## config.mk

```make
export PLATFORM = asap7
export DESIGN_NAME = midi_note_parser
export DESIGN_NICKNAME = d
export VERILOG_FILES = /design/src/rtl/midi_note_parser.sv
export SDC_FILE = /design/constraint.sdc
export NUM_CORES = 1
export LEC_CHECK = 0
export ABC_AREA = 1
export BUFFER_PORTS_ARGS = -buffer_cell BUFx2_ASAP7_75t_R
export CORE_ASPECT_RATIO = 1.4
export CORE_MARGIN = 1
export CORE_UTILIZATION = 30
export CORNER = WC
export CTS_CLUSTER_SIZE = 10
export DETAILED_ROUTE_END_ITERATION = 6
export GPL_TIMING_DRIVEN = 0
export PLACE_DENSITY = 0.54
export REMOVE_ABC_BUFFERS = 1
export SYNTH_ARGS = -nofsm -noshare
export SYNTH_HDL_FRONTEND = slang
export SYNTH_SLANG_ARGS = --single-unit
```

## constraint.sdc

```tcl
# times in ps, capacitances in fF
create_clock -name clk -period 880 [get_ports clk]
set_input_delay 88 -clock clk [delete_from_list [all_inputs] [get_ports clk]]
set_output_delay 88 -clock clk [all_outputs]
set_load 2 [all_outputs]
```

## src/rtl/midi_note_parser.sv

```systemverilog
// Monophonic MIDI note parser: status/running-status tracking and
// Note On/Off decode for one channel, driving note, velocity and gate.
module midi_note_parser #(
  parameter logic [3:0] CHANNEL    = 4'd0,
  parameter logic       OMNI       = 1'b0,
  parameter logic [6:0] RESET_NOTE = 7'd69
) (
  input  logic       clk,
  input  logic       rst_n,
  input  logic [7:0] rx_byte,
  input  logic       rx_valid,
  output logic [6:0] midi_note,
  output logic [6:0] velocity,
  output logic       gate,
  output logic       note_strobe,
  output logic       parse_error
);

  typedef enum logic [1:0] {
    IDLE    = 2'd0,
    WAIT_D1 = 2'd1,
    WAIT_D2 = 2'd2
  } state_t;

  state_t     state, state_n;
  logic [7:0] status, status_n;
  logic [6:0] d1, d1_n;
  logic [6:0] note_n, vel_n;
  logic       gate_n, strobe_n, err_n;

  logic is_rt, is_sys, is_chan, is_data;
  logic ch_ok, is_on, is_off;

  assign is_rt   = &rx_byte[7:3];
  assign is_sys  = (rx_byte[7:4] == 4'hF) && !rx_byte[3];
  assign is_chan = rx_byte[7] && (rx_byte[7:4] != 4'hF);
  assign is_data = !rx_byte[7];

  assign ch_ok  = OMNI || (status[3:0] == CHANNEL);
  assign is_on  = ch_ok && (status[7:4] == 4'h9)
                  && (rx_byte[6:0] != 7'd0);
  assign is_off = ch_ok && ((status[7:4] == 4'h8)
                  || ((status[7:4] == 4'h9)
                  && (rx_byte[6:0] == 7'd0)));

  always_ff @(posedge clk) begin
    if (!rst_n) begin
      state       <= IDLE;
      status      <= 8'd0;
      d1          <= 7'd0;
      midi_note   <= RESET_NOTE;
      velocity    <= 7'd0;
      gate        <= 1'b0;
      note_strobe <= 1'b0;
      parse_error <= 1'b0;
    end else begin
      state       <= state_n;
      status      <= status_n;
      d1          <= d1_n;
      midi_note   <= note_n;
      velocity    <= vel_n;
      gate        <= gate_n;
      note_strobe <= strobe_n;
      parse_error <= err_n;
    end
  end

  always_comb begin
    state_n  = state;
    status_n = status;
    d1_n     = d1;
    note_n   = midi_note;
    vel_n    = velocity;
    gate_n   = gate;
    strobe_n = 1'b0;
    err_n    = 1'b0;
    if (rx_valid) begin
      unique case (1'b1)
        is_rt: begin
        end
        is_sys: begin
          status_n = 8'd0;
          state_n  = IDLE;
        end
        is_chan: begin
          status_n = rx_byte;
          state_n  = WAIT_D1;
        end
        is_data: begin
          unique case (state)
            IDLE: err_n = 1'b1;
            WAIT_D1: begin
              d1_n = rx_byte[6:0];
              // Program change / channel pressure end after one byte
              if (status[7:5] != 3'b110)
                state_n = WAIT_D2;
            end
            WAIT_D2: begin
              state_n = WAIT_D1;
              if (is_on) begin
                note_n   = d1;
                vel_n    = rx_byte[6:0];
                gate_n   = 1'b1;
                strobe_n = 1'b1;
              end else if (is_off && gate && (d1 == midi_note)) begin
                gate_n = 1'b0;
              end
            end
            default: state_n = IDLE;
          endcase
        end
        default: begin
        end
      endcase
    end
  end

endmodule

```

==> out/qor.csv, run 1 <==
metric,value,unit
wl,538,um
max_freq,2450,MHz
p_leak,408.2,nW
finalNetCount,278,
ant_nets,0,
yosysMostFrequentCell,INVx1,
ys_warn_count,1,
postSynth.asyncResetShare,0,%
p_per_area,2087,mW/mm^2
crit_start,state[1],
fin_crit,408.1,ps
hold_start,rx_byte[1],
hold_class,in2reg,
synthTopCellsByArea,"DFFHQNx1 (33%), NAND3x1 (11%), OA21x2 (7.7%), NAND2x1 (7.5%), NOR2x1 (7.2%)",
insertion_delay,79,ps
crit_path_start_kind,flip-flop,
start_util,31.02,%
slowest_stage,DFFHQNx1,
rr_worst_depth,6,
drt_iter0_markers,34,
post-route-period-util,46.38,%
avgSynthCellArea,0.1264,um^2
pre_cts_slack,464.6,ps
finalMaxSlewViolations,0,
core_area,97.80,um^2
cp.arrival,482,ps
ys.flop_type,DFFHQNx1,
syn_inst,240,
htreeDepth,2,
finClkSkew,4.139,ps
cp.required,954,ps
yosys.area.top_type,DFFHQNx1,
numPortBuffers,27,
timing.final.ws_setup,471.9,ps
crit_path_max_incr_delay,100,ps
ys_ff_latch,34,
drtPass1Iterations,3,
status,"complete, no violations",
setup_violations,0,
cp-end-kind,flip-flop,
seqCellArea,9.914,um^2
gr-total-overflow,0,
rsz0062_at_grt,no,
drc,0,
grt_use_total,4.796,%
relSlewSlack,49.25,%
fillers,515,
die-area,145.9,um^2
hpwl,413.7,um
synth_area,30.34,um^2
r2r_end,velocity[0],
place_inst,346,
cts_setup_buffers,0,
yosysTopAreaCellShare,32.68,%
dr_total_vias,1851,
cts_root_buf,BUFx4,
critPathKind,reg2reg,
crit_end,velocity[0],
cts_buffer_depth,2,
max_slew.worst_pin.slew,162.4,ps
stdcell_count,354,
cts_tree,done,
grt_pass1_wl,893,um
timing.rr.start,state[1],
cts_hold_buf,0,
grt_pass1_vias,1869,
synth_common_cells,"INVx1 (37), DFFHQNx1 (34), NAND2x1 (26)",
cp_cell_sequence,INVx2 > NAND2x1 > NOR2x2 > INVx2 > OAI21x1 > AOI21x1,
hold_violations,0,
diodes,0,
multi_input_area,17.50,um^2
grt_max_degree,20,
drv_cap,0,
chipWidth,10.50,um
setup_tns,0,ps
final_layout_size_suffix_gt1_share,32.46,%
pin_count,28,
rows,43,
yosysUniqueCellTypes,20,
path_clk_slew,32,ps
crit_top_cell,INVx2,
ys_seq_area_share,32.68,%
vias_per_cell,5.229,
numCtsBuffers,5,
ctsResizeCount,0,
regToRegSetupSlack,472,ps
area_growth,15.33,%
ir_drop,0.6343,mV
dieHeight,13.90,um
cts.sinks,34,
gp_congestion,0.5005,
cp_max_fo,15,
wl_per_cell,1.520,um
area by class of cell:
class | instances | area share, %
Clock buffer | 8 | 2.583
Sequential cell | 34 | 28.33
Multi-Input combinational cell | 155 | 50.00
Inverter | 42 | 5.458
Tap cell | 86 | 7.167
Timing Repair Buffer | 29 | 6.458
metrics by stage:
step	area [um^2]	power [W]	utilization (%)	hold slack (ps)
after CTS	34.99	0.00007383	35.78	56.85
after detailed placement	34.09	0.00004837	34.85	94.10
after floorplan	29.32	0.00004543	-	92.97
final	34.99	0.00007304	35.78	57.66
after global routing	34.99	0.00007532	35.78	57.55
after global placement	33.80	0.00004803	34.56	93.06
worst max-delay path, delay by kind of cell (launching register included):
family,cells,cell delay (ps)
and+or+nand+nor,2,116
buffers and inverters,2,124
AOI/OAI and AO/OA,2,62
DFF,1,100
cells by family after synthesis:
| family | synth area share [%] |
|---|---|
| AND/OR/NAND/NOR | 35.66 |
| XOR/XNOR | 1.586 |
| AO/OA/AOI/OAI | 20.42 |
| buffers and inverters | 9.659 |
| flip-flops | 32.68 |
where the power goes:
part           switching [W]  internal, W
logic             0.00000561   0.00000337
registers        0.000000681    0.0000368
clock network      0.0000120    0.0000142
total              0.0000183    0.0000544
worst min path at each step:
| stage | cells after the start | slack, ps | endpoint |
|---|---|---|---|
| after CTS | 3 | 57 | velocity[1] |
| after floorplan | 1 | 93 | status[0] |
| after global placement | 3 | 93 | velocity[2] |
| after detailed placement | 3 | 94 | velocity[3] |
| after global routing | 3 | 58 | velocity[1] |
| final | 3 | 58 | velocity[1] |
per-layer routing:
metal / track usage [%] / share of wire [%] / routed length (um) / vias up
M1: - / - / - / 805
M2: 10.59 / 42 / 225 / 980
M3: 9.767 / 51 / 275 / 49
M4: 1.415 / 4.3 / 23 / 17
M5: 1.527 / 2.6 / 14 / 0
M6: 0 / 0 / 0 / 0
M7: 0 / 0 / 0 / -
flip-flops by register name, indices dropped and copies added (netlist names):
signal       flops
velocity         7
state            2
gate             1
midi_note        7
d1               7
status           8
parse_error      1
note_strobe      1
cells in the final DEF (no fill, tap or decap), drive strengths merged:
| cell | synthesis | final |
|---|---|---|
| AND2 | 9 | 9 |
| AND4 | 1 | 1 |
| AOI21 | 18 | 18 |
| BUF | 9 | 37 |
| DFFHQN | 34 | 34 |
| INV | 42 | 42 |
| NAND2 | 31 | 31 |
| NAND3 | 21 | 21 |
| NOR2 | 30 | 30 |
| NOR3 | 4 | 4 |
| OA21 | 23 | 23 |
| OAI21 | 15 | 15 |
| XNOR2 | 2 | 2 |
| XOR2 | 1 | 1 |
Power figures use the tool's default switching activity.
==> run 2: changes to the inputs <==
--- a/config.mk
+++ b/config.mk
@@ -5,7 +5,7 @@
 export SDC_FILE = /design/constraint.sdc
 export NUM_CORES = 1
 export LEC_CHECK = 0
-export ABC_AREA = 1
+export ABC_AREA = 0
 export BUFFER_PORTS_ARGS = -buffer_cell BUFx2_ASAP7_75t_R
 export CORE_ASPECT_RATIO = 1.4
 export CORE_MARGIN = 1
==> constraint.sdc (replaced) <==
# times in ps, capacitances in fF
create_clock -name clk -period 398 [get_ports clk]
set_input_delay 39.8 -clock clk [delete_from_list [all_inputs] [get_ports clk]]
set_output_delay 39.8 -clock clk [all_outputs]
set_load 2 [all_outputs]
==> run 2 against run 1 <==
Effect of this change:
- routed wire length is 6.5% lower
- synthesized cell count decreased by 14%
- cell count down 16%
- core utilization down 1.3 points
- critical path type unchanged
- critical endpoint is now velocity[5]
- highest routed layer unchanged
==> out/qor.csv, run 2 <==
metric,value,unit,change
cts_root_buf,BUFx4,,
yosys.area.top_type,DFFHQNx1,,
insertion_delay,80,ps,about the same
gp_congestion,0.4922,,-1.7%
yosysTopAreaCellShare,37.76,%,+5.1 points
seq_power_share,52.2,%,+0.8 points
ys_warn_count,1,,unchanged
ys_ff_latch,34,,unchanged
regToRegSetupSlack,17,ps,-455 ps
diodes,0,,unchanged
crit_start,state[1],,
critPathKind,reg2reg,,
avgSynthCellArea,0.1269,um^2,+0.34%
p_leak,357.2,nW,-12%
grt_pass1_wl,778,um,-13%
relSlewSlack,35.83,%,-13 points
cellInternalPower,0.0001212,W,+120%
ys.flop_type,DFFHQNx1,,
rsz0062_at_grt,no,,
htreeDepth,2,,unchanged
crit_path_start_kind,flip-flop,,
rr_worst_depth,4,,-2
hpwl,339.7,um,-18%
max_slew.worst_pin.slew,205.4,ps,+42.95 ps
area_growth,11.10,%,
clkPwrFrac,36.4,%,+0.6 points
drt_iter0_markers,26,,-24%
finalNetCount,227,,-18%
drtPass1Iterations,2,,-1
final_cell_mix,"INVx1 (34), DFFHQNx1 (34), BUFx2 (30)",,
largest_reg_flops,8,,unchanged
fin_crit,381.3,ps,-26.81 ps
crit_end,velocity[5],,
dr_total_vias,1751,,-5.4%
drc,0,,unchanged
final_core_util,34.50,%,-1.3 points
cts_buffer_depth,2,,unchanged
p_per_area,5490,mW/mm^2,+160%
setup_tns,0,ps,unchanged
chipWidth,9.906,um,-5.6%
cp.required,456,ps,-499 ps
post-route-period-util,95.80,%,+49 points
sw_frac_of_total,24.08,%,-0.92 points
syn_inst,207,,-14%
max_freq,2623,MHz,+7.0%
rows,40,,-7.0%
synth_common_cells,"DFFHQNx1 (34), INVx1 (34), OA211x2 (20)",,
synthTopCellsByArea,"DFFHQNx1 (38%), OA211x2 (8.9%), INVx1 (5.7%), OR5x1 (5.3%), BUFx2 (5.3%)",,
hold_violations,0,,unchanged
wl_per_cell,1.694,um,+11%
grt_pass1_vias,1661,,-11%
core_area,84.56,um^2,-14%
final_layout_size_suffix_gt1_share,40.55,%,+8.1 points
synth_area,26.26,um^2,-13%
p_comb_share,11.4,%,-1.3 points
timing.rr.start,state[1],,
cts.sinks,34,,unchanged
cts_hold_buf,0,,unchanged
p_total,0.0001602,W,+120%
grt_use_total,4.814,%,+0.018 points
finalMaxSlewViolations,0,,unchanged
cts_tree,done,,
drv_cap,0,,unchanged
hold_class,in2reg,,
path_clk_slew,33,ps,about the same
cp.arrival,439,ps,-44 ps
whs,11.28,ps,-46.38 ps
numCtsBuffers,5,,unchanged
r2r_end,velocity[5],,
die-area,129.5,um^2,-11%
start_util,31.05,%,about the same
status,"complete, no violations",,
ys_seq_area_share,37.76,%,+5.1 points
finClkSkew,6.047,ps,+1.908 ps
vias_per_cell,5.896,,+13%
dieHeight,13.07,um,-6.0%
setup_violations,0,,unchanged
p_sw,0.00003858,W,+110%
pin_count,28,,unchanged
cp-end-kind,flip-flop,,
ant_nets,0,,unchanged
top_register,status,,
numPortBuffers,27,,unchanged
grt_max_degree,40,,+100%
postSynth.asyncResetShare,0,%,unchanged
cp_max_fo,8,,-7
ir_drop,1.532,mV,+140%
gr-total-overflow,0,,unchanged
wl,503,um,-6.5%
yosysUniqueCellTypes,26,,+30%
==> run 2: power groups by stage <==
stage                     clock [W]  combinational, W  sequential [W]
final                     0.0000583         0.0000182       0.0000837
after global routing      0.0000622         0.0000193       0.0000837
after CTS                 0.0000592         0.0000174       0.0000838
after detailed placement          0         0.0000173       0.0000869
after global placement            0         0.0000173       0.0000869
after floorplan                   0         0.0000118       0.0000867
==> run 2: critical path: stages, from the launching register on <==
cell      delay (ps)
DFFHQNx1         107
INVx1             47
AND4x1            71
AND4x2            82
OA211x2           51
==> run 2: final cells by class <==
type / count / area (um^2)
Clock buffer: 8 / 0.9040
Fill cell: 435 / 55.39
Inverter: 35 / 1.560
Multi-Input combinational cell: 111 / 12.35
Sequential cell: 34 / 9.914
Tap cell: 80 / 2.333
Timing Repair Buffer: 29 / 2.114
==> run 2: worst min-delay path by stage <==
stage	from	end	slack, ps	cells after the start
4_1_cts	rx_valid	parse_error	10	2
5_1_grt	rx_valid	parse_error	7	2
6_report	rx_valid	parse_error	11	2
2_1_floorplan	rst_n	state[0]	44	2
3_3_place_gp	rx_valid	parse_error	101	2
3_5_place_dp	rx_valid	parse_error	101	2
==> run 2: per-layer routing <==
metal	wire length [um]	up-vias	track usage, %
M7	0	-	0
M6	0	0	0
M5	24	0	2.436
M4	26	20	1.790
M3	253	63	10.32
M2	199	940	8.960
M1	-	728	-
==> run 2: cell families (layout without fill, tap and decap cells) <==
| kind of cell | after synthesis | count (layout) | synth area share (%) |
|---|---|---|---|
| AO/OA/AOI/OAI | 42 | 42 | 19.16 |
| AND/OR/NAND/NOR | 61 | 62 | 23.04 |
| XOR/XNOR | 7 | 7 | 4.275 |
| flip-flops | 34 | 34 | 37.76 |
| buffers and inverters | 63 | 72 | 15.77 |
==> run 2: per-stage QoR <==
step                worst slack (ps)  instances  cell area [um^2]
CTS                            7.637        294             28.91
detailed placement            -18.21        286             27.98
floorplan                      26.35        179             23.68
global route                   7.974        297             29.17
global placement              -20.24        286             27.98
finish                         16.70        297             29.17
==> run 2: what timing repair did <==
action / in CTS / in global routing
endpoints found under the setup margin: 15 / 11
pin swaps: 0 / 1
gates resized for setup: 2 / 1
setup buffers: 0 / 2
gates cloned: 0 / 1
==> run 3: changes to the inputs <==
--- a/config.mk
+++ b/config.mk
@@ -7,6 +7,8 @@
 export LEC_CHECK = 0
 export ABC_AREA = 0
 export BUFFER_PORTS_ARGS = -buffer_cell BUFx2_ASAP7_75t_R
+export CELL_PAD_IN_SITES_DETAIL_PLACEMENT = 0
+export CELL_PAD_IN_SITES_GLOBAL_PLACEMENT = 1
 export CORE_ASPECT_RATIO = 1.4
 export CORE_MARGIN = 1
 export CORE_UTILIZATION = 30
@@ -14,7 +16,7 @@
 export CTS_CLUSTER_SIZE = 10
 export DETAILED_ROUTE_END_ITERATION = 6
 export GPL_TIMING_DRIVEN = 0
-export PLACE_DENSITY = 0.54
+export PLACE_DENSITY = 0.63
 export REMOVE_ABC_BUFFERS = 1
 export SYNTH_ARGS = -nofsm -noshare
 export SYNTH_HDL_FRONTEND = slang
==> run 3 against run 2 <==
Effect of this change:
- via count fell by 0.46%
- sequential power barely moved
- first-iteration DRC count up 110%
- global-route usage increased by 0.099 points
- largest cell class unchanged
- routed wire length rose by 1.8%
- critical path type unchanged
- combinational power about the same
- sequential cell count unchanged
- register-to-register slack is essentially flat
- critical path depth did not move
==> out/qor.csv, run 3 (synthesis results as in run 2) <==
metric,value,unit,change
status,"complete, no violations",,
chipWidth,9.906,um,unchanged
cp.required,474,ps,+19 ps
seqCellArea,9.914,um^2,unchanged
dieHeight,13.07,um,unchanged
vias_per_cell,5.869,,-0.46%
finalMaxSlewViolations,0,,unchanged
pre_cts_slack,-11.94,ps,+6.273 ps
final_layout_size_suffix_gt1_share,40.09,%,-0.46 points
m3_length,262,um,+3.6%
pin_count,28,,unchanged
setup_tns,0,ps,unchanged
drt-m2-wl,195,um,-2.0%
cts_buffer_depth,2,,unchanged
hpwl,346.7,um,+2.1%
critPathKind,reg2reg,,
crit_path_start_kind,flip-flop,,
finClkSkew,4.832,ps,-1.215 ps
timing.final.ws_setup,16.06,ps,-0.6400 ps
hold_class,in2reg,,
cp_max_fo,15,,+7
diodes,0,,unchanged
rsz0062_at_grt,no,,
wl,512,um,+1.8%
area_growth,11.05,%,about the same
fillers,446,,+2.5%
drc,0,,unchanged
hold_violations,0,,unchanged
final_cell_mix,"INVx1 (34), DFFHQNx1 (34), BUFx2 (30)",,
cts_tree,done,,
core_area,84.56,um^2,unchanged
finalNetCount,227,,unchanged
hold_path_depth,2,,unchanged
multi_input_area,12.33,um^2,-0.12%
cts_root_buf,BUFx4,,
drt_iter0_markers,54,,+110%
drv_cap,0,,unchanged
fin_crit,381.9,ps,+0.6400 ps
grt_pass1_wl,768,um,-1.3%
rows,40,,unchanged
relSlewSlack,35.50,%,-0.33 points
m4_length,27,um,+3.8%
wl_per_cell,1.724,um,+1.8%
htreeDepth,2,,unchanged
grt_max_degree,40,,unchanged
ir_drop,1.194,mV,-22%
start_util,31.05,%,unchanged
max_slew.worst_pin.slew,206.4,ps,+1.044 ps
insertion_delay,80,ps,about the same
rr_worst_depth,4,,unchanged
top_layer_used,M5,,
path_clk_slew,34,ps,about the same
gr-total-overflow,0,,unchanged
numPortBuffers,27,,unchanged
numCtsBuffers,5,,unchanged
cp.arrival,458,ps,+19 ps
p_leak,356.3,nW,-0.27%
drtPass1Iterations,2,,unchanged
cp-end-kind,flip-flop,,
cts.sinks,34,,unchanged
grt_pass1_vias,1635,,-1.6%
grt_use_total,4.913,%,+0.099 points
setup_violations,0,,unchanged
gp_congestion,0.4824,,-2.0%
largest_reg_flops,8,,unchanged
p_per_area,5513,mW/mm^2,+0.41%
die-area,129.5,um^2,unchanged
cts_hold_buf,0,,unchanged
ant_nets,0,,unchanged
dr_total_vias,1743,,-0.46%
max_freq,2618,MHz,-0.17%
post-route-period-util,95.96,%,+0.16 points
top_register,status,,
==> run 3: worst max-delay path, cell delays in order, from the launching register on <==
cell      delay, ps
DFFHQNx1        102
INVx1            28
OR4x2           100
OR5x2            90
OA211x2          57
==> run 3: per-layer routing <==
| layer | global-route usage, % | up-vias |
|---|---|---|
| M1 | - | 728 |
| M2 | 8.927 | 927 |
| M3 | 10.64 | 64 |
| M4 | 1.664 | 24 |
| M5 | 2.765 | 0 |
| M6 | 0 | 0 |
| M7 | 0 | - |
==> run 3: cell type report <==
class	count	share of cell area, %
multi-input combinational	111	42.30
sequential	34	34.00
tap	80	8.000
timing repair buffer	29	7.250
inverter	35	5.350
clock buffer	8	3.100
==> run 3: path summary, 6_finish.rpt <==
kind          startpoint      endpoint  slack [ps]
min reg2reg  velocity[5]   velocity[5]         114
max             state[0]  midi_note[4]          16
max reg2reg     state[0]  midi_note[4]          16
min           rx_byte[6]         d1[6]          14
==> run 3: repair_timing <==
item,CTS,global route
setup endpoints to repair,15,5
resized for setup,2,0
cloned,0,1
pin swaps,0,1
endpoints found under the hold margin,0,0
setup buffers,0,2
==> run 3: through the flow <==
| step | instances | hold slack (ps) | util (%) | power, W | cell area, um^2 |
|---|---|---|---|---|---|
| global placement | 286 | 102.3 | 33.09 | 0.0001045 | 27.98 |
| detailed placement | 286 | 101.9 | 33.09 | 0.0001044 | 27.98 |
| floorplan | 179 | 43.71 | - | 0.00009858 | 23.68 |
| finish | 297 | 13.91 | 34.48 | 0.0001608 | 29.16 |
| global route | 297 | 9.168 | 34.48 | 0.0001660 | 29.16 |
| CTS | 294 | 12.01 | 34.19 | 0.0001612 | 28.91 |
==> run 3: where the power goes <==
group	switching [W]	leakage, nW	internal (W)	total [W]
Clock	0.0000274	15.3	0.0000314	0.0000588
Combinational	0.0000102	251	0.00000781	0.0000182
Sequential	0.00000162	89.7	0.0000820	0.0000837
Total	0.0000392	356	0.000121	0.000161
